==> src/rtl/control_unit.sv <==
// control_unit
//   Sequencer for the datapath register command buses. Accepts one
//   instruction at a time through start/busy/done. It expands the instruction
//   into one or more EXEC cycles of X/Y/Z register commands and ULA selects.
//   All buses return to HOLD outside EXEC.
//
// Ports
//   clk      system clock, rising edge
//   rst      asynchronous active-high reset
//   start    instruction request, sampled only in IDLE
//   opcode   instruction, latched with start
//   arg      shift count for SHRY/SHLY, latched with start
//   tx/ty/tz X/Y/Z register commands (HOLD/LOAD/SHIFTR/SHIFTL/RESET)
//   tula     ULA operation select (PASS/ADD/SUB/PASSY)
//   busy     high in EXEC and DONE
//   done     one-cycle completion pulse
//   illegal  pulses with done when the latched opcode was unassigned
module control_unit #(
    parameter int unsigned CNT_W = 2
) (
    input  logic             clk,
    input  logic             rst,
    input  logic             start,
    input  logic [3:0]       opcode,
    input  logic [CNT_W-1:0] arg,
    output logic [2:0]       tx,
    output logic [2:0]       ty,
    output logic [2:0]       tz,
    output logic [1:0]       tula,
    output logic             busy,
    output logic             done,
    output logic             illegal
);

    typedef enum logic [1:0] {
        S_IDLE,
        S_EXEC,
        S_DONE
    } state_t;

    typedef enum logic [2:0] {
        CMD_HOLD   = 3'b000,
        CMD_LOAD   = 3'b001,
        CMD_SHIFTR = 3'b010,
        CMD_SHIFTL = 3'b011,
        CMD_RESET  = 3'b100
    } cmd_t;

    typedef enum logic [1:0] {
        ULA_PASS  = 2'b00,
        ULA_ADD   = 2'b01,
        ULA_SUB   = 2'b10,
        ULA_PASSY = 2'b11
    } ula_t;

    typedef enum logic [3:0] {
        OP_NOP    = 4'b0000,
        OP_CLR    = 4'b0001,
        OP_LDX    = 4'b0010,
        OP_ADDY   = 4'b0011,
        OP_SUBY   = 4'b0100,
        OP_SHRY   = 4'b0101,
        OP_SHLY   = 4'b0110,
        OP_MOVZ   = 4'b0111,
        OP_ADDMOV = 4'b1000
    } op_t;

    typedef struct packed {
        cmd_t cx;
        cmd_t cy;
        cmd_t cz;
        ula_t cu;
    } cmds_t;

    localparam logic [CNT_W:0] CNT_ONE = (CNT_W+1)'(1);
    localparam logic [CNT_W:0] CNT_TWO = (CNT_W+1)'(2);

    // Number of EXEC steps an instruction occupies.
    function automatic logic [CNT_W:0] step_count(input logic [3:0] op,
                                                  input logic [CNT_W-1:0] a);
        logic [CNT_W:0] n;
        n = CNT_ONE;
        case (op)
            OP_SHRY, OP_SHLY: n = {1'b0, a};
            OP_ADDMOV:        n = CNT_TWO;
            default:          n = CNT_ONE;
        endcase
        return n;
    endfunction

    // Commands for the EXEC cycle in which the step counter holds step_cnt.
    // The counter runs down, so ADDMOV's first step is step_cnt==2.
    function automatic cmds_t decode(input logic [3:0] op,
                                     input logic [CNT_W:0] step_cnt);
        cmds_t c;
        c = '{cx: CMD_HOLD, cy: CMD_HOLD, cz: CMD_HOLD, cu: ULA_PASS};
        case (op)
            OP_CLR: begin
                c.cx = CMD_RESET;
                c.cy = CMD_RESET;
                c.cz = CMD_RESET;
            end
            OP_LDX:  c.cx = CMD_LOAD;
            OP_ADDY: begin
                c.cy = CMD_LOAD;
                c.cu = ULA_ADD;
            end
            OP_SUBY: begin
                c.cy = CMD_LOAD;
                c.cu = ULA_SUB;
            end
            OP_SHRY: c.cy = CMD_SHIFTR;
            OP_SHLY: c.cy = CMD_SHIFTL;
            OP_MOVZ: begin
                c.cz = CMD_LOAD;
                c.cu = ULA_PASSY;
            end
            OP_ADDMOV: begin
                if (step_cnt == CNT_TWO) begin
                    c.cy = CMD_LOAD;
                    c.cu = ULA_ADD;
                end else begin
                    c.cz = CMD_LOAD;
                    c.cu = ULA_PASSY;
                end
            end
            default: ;
        endcase
        return c;
    endfunction

    state_t         state;
    logic [3:0]     op_q;
    logic [CNT_W:0] cnt;

    logic [CNT_W:0] start_steps;
    cmds_t          start_cmds;
    cmds_t          next_cmds;

    // Outputs are registered, so the commands for the upcoming EXEC cycle
    // are decoded one cycle ahead from the incoming or latched opcode.
    always_comb begin
        start_steps = step_count(opcode, arg);
        start_cmds  = decode(opcode, start_steps);
        next_cmds   = decode(op_q, cnt - CNT_ONE);
    end

    always_ff @(posedge clk or posedge rst) begin
        if (rst) begin
            state   <= S_IDLE;
            op_q    <= '0;
            cnt     <= '0;
            tx      <= CMD_HOLD;
            ty      <= CMD_HOLD;
            tz      <= CMD_HOLD;
            tula    <= ULA_PASS;
            busy    <= 1'b0;
            done    <= 1'b0;
            illegal <= 1'b0;
        end else begin
            case (state)
                S_IDLE: begin
                    done    <= 1'b0;
                    illegal <= 1'b0;
                    if (start) begin
                        op_q <= opcode;
                        cnt  <= start_steps;
                        busy <= 1'b1;
                        if (start_steps == '0) begin
                            // Zero-count shift: nothing to issue, finish now.
                            state <= S_DONE;
                            done  <= 1'b1;
                        end else begin
                            state <= S_EXEC;
                            tx    <= start_cmds.cx;
                            ty    <= start_cmds.cy;
                            tz    <= start_cmds.cz;
                            tula  <= start_cmds.cu;
                        end
                    end
                end
                S_EXEC: begin
                    if (cnt == CNT_ONE) begin
                        state   <= S_DONE;
                        tx      <= CMD_HOLD;
                        ty      <= CMD_HOLD;
                        tz      <= CMD_HOLD;
                        tula    <= ULA_PASS;
                        done    <= 1'b1;
                        illegal <= (op_q > OP_ADDMOV);
                    end else begin
                        cnt  <= cnt - CNT_ONE;
                        tx   <= next_cmds.cx;
                        ty   <= next_cmds.cy;
                        tz   <= next_cmds.cz;
                        tula <= next_cmds.cu;
                    end
                end
                S_DONE: begin
                    state   <= S_IDLE;
                    busy    <= 1'b0;
                    done    <= 1'b0;
                    illegal <= 1'b0;
                end
                default: begin
                    state <= S_IDLE;
                    busy  <= 1'b0;
                    done  <= 1'b0;
                end
            endcase
        end
    end

endmodule

==> config.mk <==
export PLATFORM = asap7
export DESIGN_NAME = control_unit
export DESIGN_NICKNAME = d
export VERILOG_FILES = /design/src/rtl/control_unit.sv
export SDC_FILE = /design/constraint.sdc
export NUM_CORES = 1
export LEC_CHECK = 0
export ABC_AREA = 1
export BUFFER_PORTS_ARGS = -buffer_cell BUFx2_ASAP7_75t_R
export CAP_MARGIN = 20
export CORE_MARGIN = 1.2
export CORE_UTILIZATION = 57
export CORNER = TC
export DETAILED_ROUTE_END_ITERATION = 10
export HOLD_SLACK_MARGIN = 6.0
export PLACE_DENSITY_LB_ADDON = 0.1
export SLEW_MARGIN = 10
export SYNTH_ARGS = -nofsm -noshare
export SYNTH_HDL_FRONTEND = slang
export SYNTH_SLANG_ARGS = --single-unit
==> constraint.sdc <==
# times in ps, capacitances in fF
create_clock -name clk -period 350 [get_ports clk]
set_input_delay 87.5 -clock clk [delete_from_list [all_inputs] [get_ports clk]]
set_output_delay 87.5 -clock clk [all_outputs]
set_load 2 [all_outputs]
==> reports/qor.csv, run 1 <==
stage,metric,value,unit
pwr,p_leak,15.9,nW
sta,tns,0,ps
synthesis,synth_area_per_cell,0.122,µm²
route,wl_m3,192,µm
global_routing,grt_pass1_vias,1459,
synthesis,synth_comb_area_leader,simple AND/OR/NAND/NOR gates,
sta,skew,3.97,ps
sta,relSlewSlack,49.2,%
synthesis,ys_seq_elements,19,
worst_setup_path,rr_worst_depth,7,
pwr,p_clk_share,7.8,%
placement,dp_hpwl,312,µm
pwr,p_switching,0.195,mW
pwr,combPwrFrac,61.2,%
sta,period_needed,275,ps
route,drc,0,
route,drtAntennaViolNets,0,
flow_run,cap_viol_max_count,0,
synthesis,syn_area,21.3,µm²
sta,final-setup-viol-count,0,
sta,worstMarginPinSlew,163,ps
synthesis,synth_area_leader_cell,DFFASRHQNx1,
clocking,ctsRootBufferMaster,BUFx2,
synthesis,synth_xor_area_share,3.08,%
status,outcome,"finished, final reports clean",
synthesis,synth_compound_area_share,17.8,%
route,route.m4.wl,33,µm
worst_setup_path,cp.required,378,ps
sta,rsz0062_at_grt,false,
final_layout,final_area,24.9,µm²
sta,post-route-period-util,78.7,%
global_routing,grt_use_total,6.92,%
synthesis,synthTopCellsByArea,"DFFASRHQNx1 34%, NAND2x1 9.4%, OAI21x1 9.3%",
worst_setup_path,critical_path_class,register to register,
worst_setup_path,endpoint_kind,register,
synthesis,synth_top_area_share,33.8,%
die,fp-row-count,22,
clocking,cts_made_buffers,3,
clocking,clock_latency,45,ps
clocking,holdBufCountCts,0,
route,routed_wirelength,371,µm
route,vias_per_cell,5.85,
sta,finalMaxSlewViolations,0,
worst_setup_path,crit_arrival,303,ps
worst_setup_path,reg2reg_from,state[1],
placement,numPortBuffers,20,
route,drt_pass1_iterations,2,
synthesis,synth_seq_area_share,33.8,%
clocking,cts_max_path_buffers,2,
die,dieArea,72.5,µm²
worst_setup_path,setup.worst_path.start,state[1],
pwr,powerDensity,16000,nW/µm²
clocking,cts_resized,0,
final_layout,diodes,0,
pwr,power.internal,0.204,mW
route,dr_total_vias,1503,
worst_hold_path,hold_class,register to register,
route,wl_m2,138,µm
worst_setup_path,crit_fanout,17,
synthesis,ys_warn_count,1,
synthesis,synthAdderAreaFrac,0,%
route,drt-initial-drc-count,17,
sta,hold_ws,57.7,ps
final_layout,fin_nets,223,
sta,max_freq,3630,MHz
die,initial_core_util,59.4,%
clocking,h-tree-depth,1,
clocking,cts_setup_buffers,0,
synthesis,synthCells,175,
final_layout,area_growth,16.5,%
sta,hold_viol_final,0,
clocking,cts_tree,done,
die,ios,23,
worst_setup_path,reg2reg_slack,75,ps
global_routing,grt_pass1_wl,632,µm
worst_setup_path,crit_path_end,tz[0],
clocking,cts.sinks,19,
die,fp.dieW,8.52,µm
worst_setup_path,r2r_end,tz[0],
synthesis,synthSimpleGateAreaFrac,35.0,%
synthesis,ys_types,24,
final_layout,drive_gt1_share,21.1,%
global_routing,grt_start_max_net_pins,20,
pwr,p_seq_share,31.0,%
placement,placedInstanceArea,24.6,µm²
global_routing,overflow,0,
die,core,35.9,µm²
placement,place_congestion,0.524,
worst_setup_path,startpoint_type,register,
die,die_h,8.52,µm
clocking,clkSlewWorstSetupHoldPaths,33,ps
pwr,sw_frac_of_total,48.9,%
pwr,ir_worst_vdd,4.51,mV
route,wl_per_cell,1.44,µm
critical path: stages (launching register included):
cell	delay, ps
DFFASRHQNx1	84
INVx2	19
NOR2x2	17
BUFx3	39
OR4x1	47
OAI21x1	13
OAI21x1	15
NAND2x1	17
cell usage after synthesis:
cell type	number
XOR2x1	1
NAND3x1	8
OR4x1	1
AND4x1	1
NAND2x2	2
INVx2	7
AND2x2	3
BUFx2	7
OAI21x1	17
AND3x1	7
TIEHIx1	1
XOR2x2	3
AOI21x1	3
INVx5	1
NAND2x1	23
OAI22x1	2
NOR2x2	3
INVx1	25
NOR2x1	20
TIELOx1	1
OR3x1	7
DFFASRHQNx1	19
AO21x1	12
AO22x1	1
worst min path at each step:
stage	startpoint	end	slack [ps]	depth (start not counted)
after CTS	done	done	58	1
after global placement	done	done	58	1
after global routing	done	done	59	1
final	done	done	58	1
after floorplan	done	done	56	1
after detailed placement	done	done	58	1
flip-flops by register name, summed over array words and instances (netlist names), 2 cells and up:
signal	cells
op_q	4
cnt	3
state	2
tula	2
tx	2
ty	2
cells in the final DEF, fill, tap and decap left out, drive strengths merged:
master	n
OR4	1
OR3	7
TIEHI	19
BUF	26
DFFASRHQN	19
NAND2	25
AND2	3
AND3	7
XOR2	4
AO22	1
INV	33
NOR2	23
NAND3	8
OAI21	17
AO21	12
TIELO	2
AND4	1
OAI22	2
AOI21	3
per-stage QoR:
step	setup slack (ps)	cells	utilization (%)	power, mW
2_1_floorplan	94.6	194	-	0.333
3_3_place_gp	52.1	253	68.4	0.367
3_5_place_dp	48.4	253	68.4	0.371
4_1_cts	78.5	257	69.2	0.401
5_1_grt	69.0	257	69.2	0.416
6_report	74.7	257	69.2	0.399
layout make-up:
cell class              count  area [µm²]
clock buffers               4       0.292
fillers                   218        11.1
inverters                  33        1.60
multi-input cells         114        11.9
flip-flops and latches     19        7.20
well taps                  44        1.28
tie cells                  21       0.919
repair buffers             22        1.63
power groups by stage:
stage / registers, mW / logic (mW) / clock network [mW]
after detailed placement: 0.126 / 0.245 / 0
after floorplan: 0.119 / 0.214 / 0
after global routing: 0.126 / 0.258 / 0.0334
after global placement: 0.125 / 0.242 / 0
final: 0.123 / 0.244 / 0.0311
after CTS: 0.124 / 0.246 / 0.0317
cells by family (layout without fill, tap and decap cells):
group | after synthesis | count (layout)
AND/OR/NAND/NOR | 75 | 75
buffers and inverters | 40 | 59
AO/OA/AOI/OAI | 35 | 35
flip-flops | 19 | 19
XOR/XNOR | 4 | 4
other | 2 | 21
metal layers:
metal,vias to the layer above,global-route usage (%),share of wire (%)
M1,599,-,-
M2,828,15.3,37
M3,60,14.7,52
M4,16,1.83,8.9
M5,0,1.61,2.2
M6,0,0,0
M7,-,0,0
No activity file was read; power rests on OpenSTA's default activity.
==> inputs of run 2 (changes only) <==
clock period = 280 ps   (was 350 ps; I/O delays follow)
==> run 2 against run 1 <==
Via count up 1.3%. Global-route usage up 0.33 points. Sequential power up 20%. Sequential share of layout area down 0.92 points. Core utilization up 2.3 points. Clock skew down 0.14 ps. Combinational power up 34%. Total power up 29%. Setup slack worse by 36 ps. Cell count up 3.1%. Fmax up 14%. Critical path depth down 1. Critical endpoint unchanged.
==> reports/qor.csv, run 2 (synthesized netlist as in run 1, its figures left out) <==
stage,metric,value,unit,change
die,die_h,8.52,µm,unchanged
clocking,ctsRootBufferMaster,BUFx2,,
route,vias_per_cell,5.74,,-1.8%
final_layout,fillers,199,,-8.7%
sta,finalMaxSlewViolations,0,,unchanged
die,fp-row-count,22,,unchanged
clocking,h-tree-depth,1,,unchanged
pwr,p_clk_share,7.6,%,-0.2 points
sta,tns,0,ps,unchanged
worst_hold_path,min_path_cells,2,,+1
pwr,power.internal,0.269,mW,+32%
sta,skew,3.83,ps,-0.135 ps
worst_setup_path,reg2reg_slack,39,ps,-36 ps
status,outcome,"finished, final reports clean",,
route,drc,0,,unchanged
clocking,cts.sinks,19,,unchanged
worst_hold_path,holdPathEnd,op_q[2],,
die,core,35.9,µm²,unchanged
placement,dp_hpwl,308,µm,-1.2%
worst_setup_path,endpoint_kind,register,,
die,initial_core_util,59.4,%,unchanged
worst_setup_path,crit_arrival,271,ps,-32 ps
route,routed_wirelength,382,µm,+3.0%
final_layout,largest_reg_flops,4,,unchanged
sta,post-route-period-util,86.2,%,+7.6 points
final_layout,drive_gt1_share,24.0,%,+2.9 points
clocking,cts_setup_buffers,0,,unchanged
die,fp.dieW,8.52,µm,unchanged
clocking,clock_latency,46,ps,about the same
worst_setup_path,reg2reg_from,state[0],,
clocking,holdBufCountCts,0,,unchanged
sta,final-setup-viol-count,0,,unchanged
final_layout,final_cell_mix,"25 x INVx1, 24 x BUFx2, 23 x NAND2x1",,
sta,rsz0062_at_grt,false,,
pwr,powerDensity,20100,nW/µm²,+25%
global_routing,grt_use_total,7.25,%,+0.33 points
global_routing,grt_pass1_vias,1510,,+3.5%
placement,placedInstanceArea,25.4,µm²,+3.3%
worst_setup_path,r2r_end,tz[0],,
clocking,cts_resized,0,,unchanged
worst_setup_path,startpoint_type,register,,
global_routing,grt_pass1_wl,659,µm,+4.3%
route,drt_pass1_iterations,2,,unchanged
clocking,cts_tree,done,,
final_layout,final_area,25.7,µm²,+3.3%
final_layout,fin_nets,231,,+3.6%
sta,relSlewSlack,48.2,%,-0.99 points
pwr,p_seq_share,28.8,%,-2.2 points
sta,max_freq,4140,MHz,+14%
route,drtAntennaViolNets,0,,unchanged
pwr,p_leak,17.1,nW,+7.6%
sta,worstMarginPinSlew,166,ps,+3.18 ps
placement,place_inst,261,,+3.2%
final_layout,largest_register,op_q,,
pwr,p_switching,0.247,mW,+27%
sta,period_needed,241,ps,-33.9 ps
clocking,cts_made_buffers,3,,unchanged
die,ios,23,,unchanged
pwr,ir_worst_vdd,5.91,mV,+31%
placement,place_congestion,0.526,,+0.40%
pwr,combPwrFrac,63.6,%,+2.4 points
clocking,clkSlewWorstSetupHoldPaths,32,ps,about the same
placement,numPortBuffers,20,,unchanged
pwr,sw_frac_of_total,47.9,%,-1.0 points
worst_setup_path,crit_fanout,17,,unchanged
worst_setup_path,cp.required,309,ps,-68 ps
route,wl_per_cell,1.44,µm,-0.14%
flow_run,cap_viol_max_count,0,,unchanged
global_routing,overflow,0,,unchanged
global_routing,grt_start_max_net_pins,20,,unchanged
worst_hold_path,hold_class,input pin to register,,
worst_setup_path,rr_worst_depth,6,,-1
final_layout,largestRegisters,"op_q (4), cnt (3)",,
final_layout,seq_area,7.20,µm²,unchanged
sta,hold_viol_final,0,,unchanged
final_layout,area_growth,20.4,%,
route,drt-initial-drc-count,26,,+9
final_layout,diodes,0,,unchanged
final_layout,stdcell_count,265,,+3.1%
worst_hold_path,holdCritStartpoint,opcode[2],,
worst_setup_path,critical_path_class,register to register,,
route,dr_total_vias,1522,,+1.3%
final_layout,multi_input_area,11.9,µm²,unchanged
die,dieArea,72.5,µm²,unchanged
final_layout,final_common_cell,INVx1,,
clocking,cts_max_path_buffers,2,,unchanged
-- run 2: layer usage --
| layer | routed length [µm] | track usage [%] | vias up |
|---|---|---|---|
| M1 | - | - | 616 |
| M2 | 146 | 16.1 | 822 |
| M3 | 197 | 14.9 | 68 |
| M4 | 26 | 1.89 | 16 |
| M5 | 11 | 2.16 | 0 |
| M6 | 0 | 0 | 0 |
| M7 | 0 | 0 | - |
-- run 2: metrics by stage --
step | total power, mW | utilization [%] | setup WS, ps | hold slack [ps]
2_1_floorplan | 0.416 | - | 28.9 | 56.0
3_3_place_gp | 0.476 | 70.7 | 9.47 | 58.3
3_5_place_dp | 0.480 | 70.7 | 5.57 | 58.2
4_1_cts | 0.518 | 71.5 | 40.1 | 47.2
5_1_grt | 0.540 | 71.5 | 28.0 | 45.3
6_report | 0.516 | 71.5 | 38.5 | 47.0
-- run 2: worst max-delay path, stage by stage, from the launching register on --
cell	delay [ps]
DFFASRHQNx1	79
NOR2x2	27
BUFx6f	31
OR4x1	41
OAI21x1	12
OAI21x1	15
NAND2x1	16
-- run 2: cell type report --
class / instances / share of cell area, %
Tie cell: 21 / 3.58
Tap cell: 44 / 5.00
Sequential cell: 19 / 28.1
Timing Repair Buffer: 30 / 9.54
Multi-Input combinational cell: 114 / 46.5
Clock buffer: 4 / 1.14
Inverter: 33 / 6.25
-- run 2: power groups by stage --
stage | sequential, mW | combinational (mW) | clock (mW)
global placement | 0.150 | 0.325 | 0
CTS | 0.148 | 0.330 | 0.0401
finish | 0.148 | 0.328 | 0.0392
floorplan | 0.149 | 0.268 | 0
detailed placement | 0.151 | 0.329 | 0
global route | 0.151 | 0.347 | 0.0422
-- run 2: worst max-delay path by stage --
stage	end	slack, ps	startpoint
after global routing	tz[0]	28	state[0]
after detailed placement	ty[0]	6	opcode[1]
after global placement	tx[0]	9	opcode[0]
final	tz[0]	39	state[0]
after CTS	tz[0]	40	state[0]
after floorplan	tz[0]	29	state[1]
==> inputs of run 3 (changes only) <==
ABC_AREA = 0   (was 1)
CORE_UTILIZATION = 56   (was 57)
==> run 3 against run 2 <==
Clock skew increased by 0.68 ps. Combinational power decreased by 17%. Flip-flop and latch count unchanged. Synthesized cell count decreased by 23%. Global-route usage decreased by 0.33 points. Worst hold slack improved by 8.0 ps. Sequential power increased by 16%. Critical path type unchanged. Critical endpoint is now tula[0]. Largest cell class unchanged.
==> reports/qor.csv, run 3 <==
stage,metric,value,unit,change
pwr,combPwrFrac,54.9,%,-8.7 points
clocking,clkSlewWorstSetupHoldPaths,36,ps,+3 ps
final_layout,fin_nets,190,,-18%
final_layout,stdcell_count,220,,-17%
route,drt-initial-drc-count,26,,unchanged
final_layout,final_common_cell,INVx1,,
final_layout,diodes,0,,unchanged
synthesis,synthFlopType,DFFASRHQNx1,,
final_layout,final_cell_mix,"24 x INVx1, 23 x BUFx2, 19 x DFFASRHQNx1, 19 x TIEHIx1",,
clocking,clock_latency,47,ps,+2 ps
synthesis,synth_top_area_share,41.3,%,+7.6 points
final_layout,area_growth,23.9,%,
synthesis,synth_seq_area_share,41.3,%,+7.6 points
sta,period_needed,248,ps,+6.68 ps
clocking,cts_setup_buffers,0,,unchanged
placement,place_congestion,0.486,,-7.6%
synthesis,ys_types,26,,+8.3%
die,die_h,7.98,µm,-6.3%
synthesis,synth_area_per_cell,0.129,µm²,+5.9%
final_layout,largest_register,op_q,,
global_routing,grt_start_max_net_pins,20,,unchanged
pwr,p_leak,13.6,nW,-20%
pwr,powerDensity,23000,nW/µm²,+14%
worst_setup_path,reg2reg_from,state[1],,
clocking,cts_tree,done,,
sta,relSlewSlack,50.1,%,+1.9 points
sta,hold_viol_final,0,,unchanged
worst_setup_path,cp.required,310,ps,about the same
route,vias_per_cell,6.34,,+10%
synthesis,yosysMostFrequentCell,INVx1,,
worst_setup_path,crit_arrival,278,ps,+7 ps
die,fp.dieW,7.98,µm,-6.3%
placement,dp_hpwl,268,µm,-13%
sta,max_freq,4030,MHz,-2.7%
final_layout,drive_gt1_share,30.0,%,+6.0 points
clocking,cts_resized,0,,unchanged
sta,rsz0062_at_grt,false,,
sta,post-route-period-util,88.6,%,+2.4 points
clocking,cts_max_path_buffers,2,,unchanged
worst_setup_path,critical_path_class,register to register,,
global_routing,overflow,0,,unchanged
worst_setup_path,endpoint_kind,register,,
sta,skew,4.51,ps,+0.677 ps
synthesis,synthCells,135,,-23%
global_routing,grt_use_total,6.92,%,-0.33 points
pwr,sw_frac_of_total,41.0,%,-6.9 points
die,core,29.7,µm²,-17%
worst_setup_path,crit_fanout,9,,-8
placement,numPortBuffers,20,,unchanged
sta,finalMaxSlewViolations,0,,unchanged
final_layout,largestRegisters,"op_q (4), cnt (3)",,
final_layout,largest_reg_flops,4,,unchanged
placement,place_inst,216,,-17%
clocking,holdBufCountCts,0,,unchanged
worst_setup_path,setup.worst_path.start,state[1],,
clocking,cts.sinks,19,,unchanged
clocking,ctsRootBufferMaster,BUFx2,,
route,drt_pass1_iterations,4,,+2
die,initial_core_util,58.6,%,-0.80 points
synthesis,synthTopCellsByCount,"24 x INVx1, 19 x DFFASRHQNx1, 10 x NAND2x1",,
global_routing,grt_pass1_wl,557,µm,-15%
pwr,ir_worst_vdd,12.3,mV,+110%
pwr,p_switching,0.203,mW,-18%
route,routed_wirelength,338,µm,-12%
status,outcome,"finished, final reports clean",,
clocking,cts_made_buffers,3,,unchanged
clocking,h-tree-depth,1,,unchanged
pwr,p_total,0.496,mW,-3.8%
synthesis,synthArstFlopShare,100,%,unchanged
synthesis,synthTopCellsByArea,"DFFASRHQNx1 41%, INVx1 6.0%, NAND2x1 5.0%",,
route,drc,0,,unchanged
sta,final-setup-viol-count,0,,unchanged
synthesis,ys_warn_count,1,,unchanged
die,fp-row-count,20,,-9.1%
synthesis,ys_seq_elements,19,,unchanged
pwr,power.internal,0.293,mW,+9.0%
die,ios,23,,unchanged
synthesis,syn_area,17.4,µm²,-18%
global_routing,grt_pass1_vias,1286,,-15%
sta,worstMarginPinSlew,160,ps,-6.15 ps
flow_run,cap_viol_max_count,0,,unchanged
route,dr_total_vias,1395,,-8.3%
worst_setup_path,startpoint_type,register,,
synthesis,synth_area_leader_cell,DFFASRHQNx1,,
die,dieArea,63.6,µm²,-12%
worst_hold_path,hold_class,input pin to asynchronous set/reset pin,,
pwr,p_clk_share,10.5,%,+2.9 points
final_layout,fillers,159,,-20%
route,wl_per_cell,1.54,µm,+6.6%
route,drtAntennaViolNets,0,,unchanged
pwr,p_seq_share,34.6,%,+5.8 points
final_layout,fin_util,72.6,%,+1.1 points
[run 3: changes by cell type in the layout (fill, tap and decap cells not counted), moves of 3 or more]
cell,previous run,this run
OA21x2,0,8
OA211x2,0,4
OR5x1,0,5
NOR2x2,3,0
OR4x1,1,6
INVx2,7,1
AOI21x1,3,7
NAND3x1,8,0
NOR2x1,20,2
AO32x1,0,5
XOR2x2,3,0
NAND2x1,23,10
OAI21x1,17,2
AO21x1,12,6
[run 3: layout make-up]
class / instances / area (µm²) / share of cell area, %
clock buffers: 4 / 0.423 / 1.96
inverters: 25 / 1.11 / 5.13
multi-input cells: 81 / 8.44 / 39.1
flip-flops and latches: 19 / 7.20 / 33.4
well taps: 40 / 1.17 / 5.40
tie cells: 21 / 0.919 / 4.25
repair buffers: 30 / 2.33 / 10.8
[run 3: final timing paths]
check / slack (ps) / cells after the start / to
max: 32 / 4 / tula[0]
min: 55 / 2 / done
max reg2reg: 32 / 4 / tula[0]
min reg2reg: 57 / 1 / tx[2]
max in group asynchronous: 194 / 2 / op_q[3]
min in group clk: 56 / 4 / state[1]
[run 3: per-layer routing]
metal  GRT usage (%)  wire length (µm)  up-vias
M7                 0                 0        -
M6                 0                 0        0
M5              2.02                 8        0
M4              2.57                44       10
M3              13.9               161       98
M2              15.3               122      751
M1                 -                 -      536
[run 3: logic make-up after synthesis]
group	after synthesis	share of synthesized area, %
buffers and inverters	33	9.71
DFF	19	41.3
xor gates and xnor gates	3	2.85
AOI/OAI and AO/OA	35	22.4
other	2	0.502
and+or+nand+nor	43	23.2
[run 3: metrics by stage]
| step | setup WS (ps) | hold WS (ps) | setup TNS, ps | area, µm² |
|---|---|---|---|---|
| floorplan | 9.12 | 56.0 | 0 | 18.3 |
| global placement | 3.29 | 58.1 | 0 | 21.2 |
| detailed placement | -3.49 | 59.0 | -7.39 | 21.2 |
| CTS | 33.3 | 54.6 | 0 | 21.6 |
| global route | 26.5 | 54.9 | 0 | 21.6 |
| finish | 31.9 | 54.9 | 0 | 21.6 |
[run 3: worst max-delay path, cell delays in order, from the launching register on]
cell and delay [ps]:
DFFASRHQNx1 93, AND2x2 46, AO21x1 34, OA211x2 43, AOI21x1 13
[run 3: power by group through the flow]
stage | Sequential, mW | Clock [mW] | Combinational [mW]
finish | 0.172 | 0.0520 | 0.272
global route | 0.175 | 0.0546 | 0.287
CTS | 0.172 | 0.0526 | 0.272
detailed placement | 0.175 | 0 | 0.272
global placement | 0.174 | 0 | 0.269
floorplan | 0.169 | 0 | 0.217
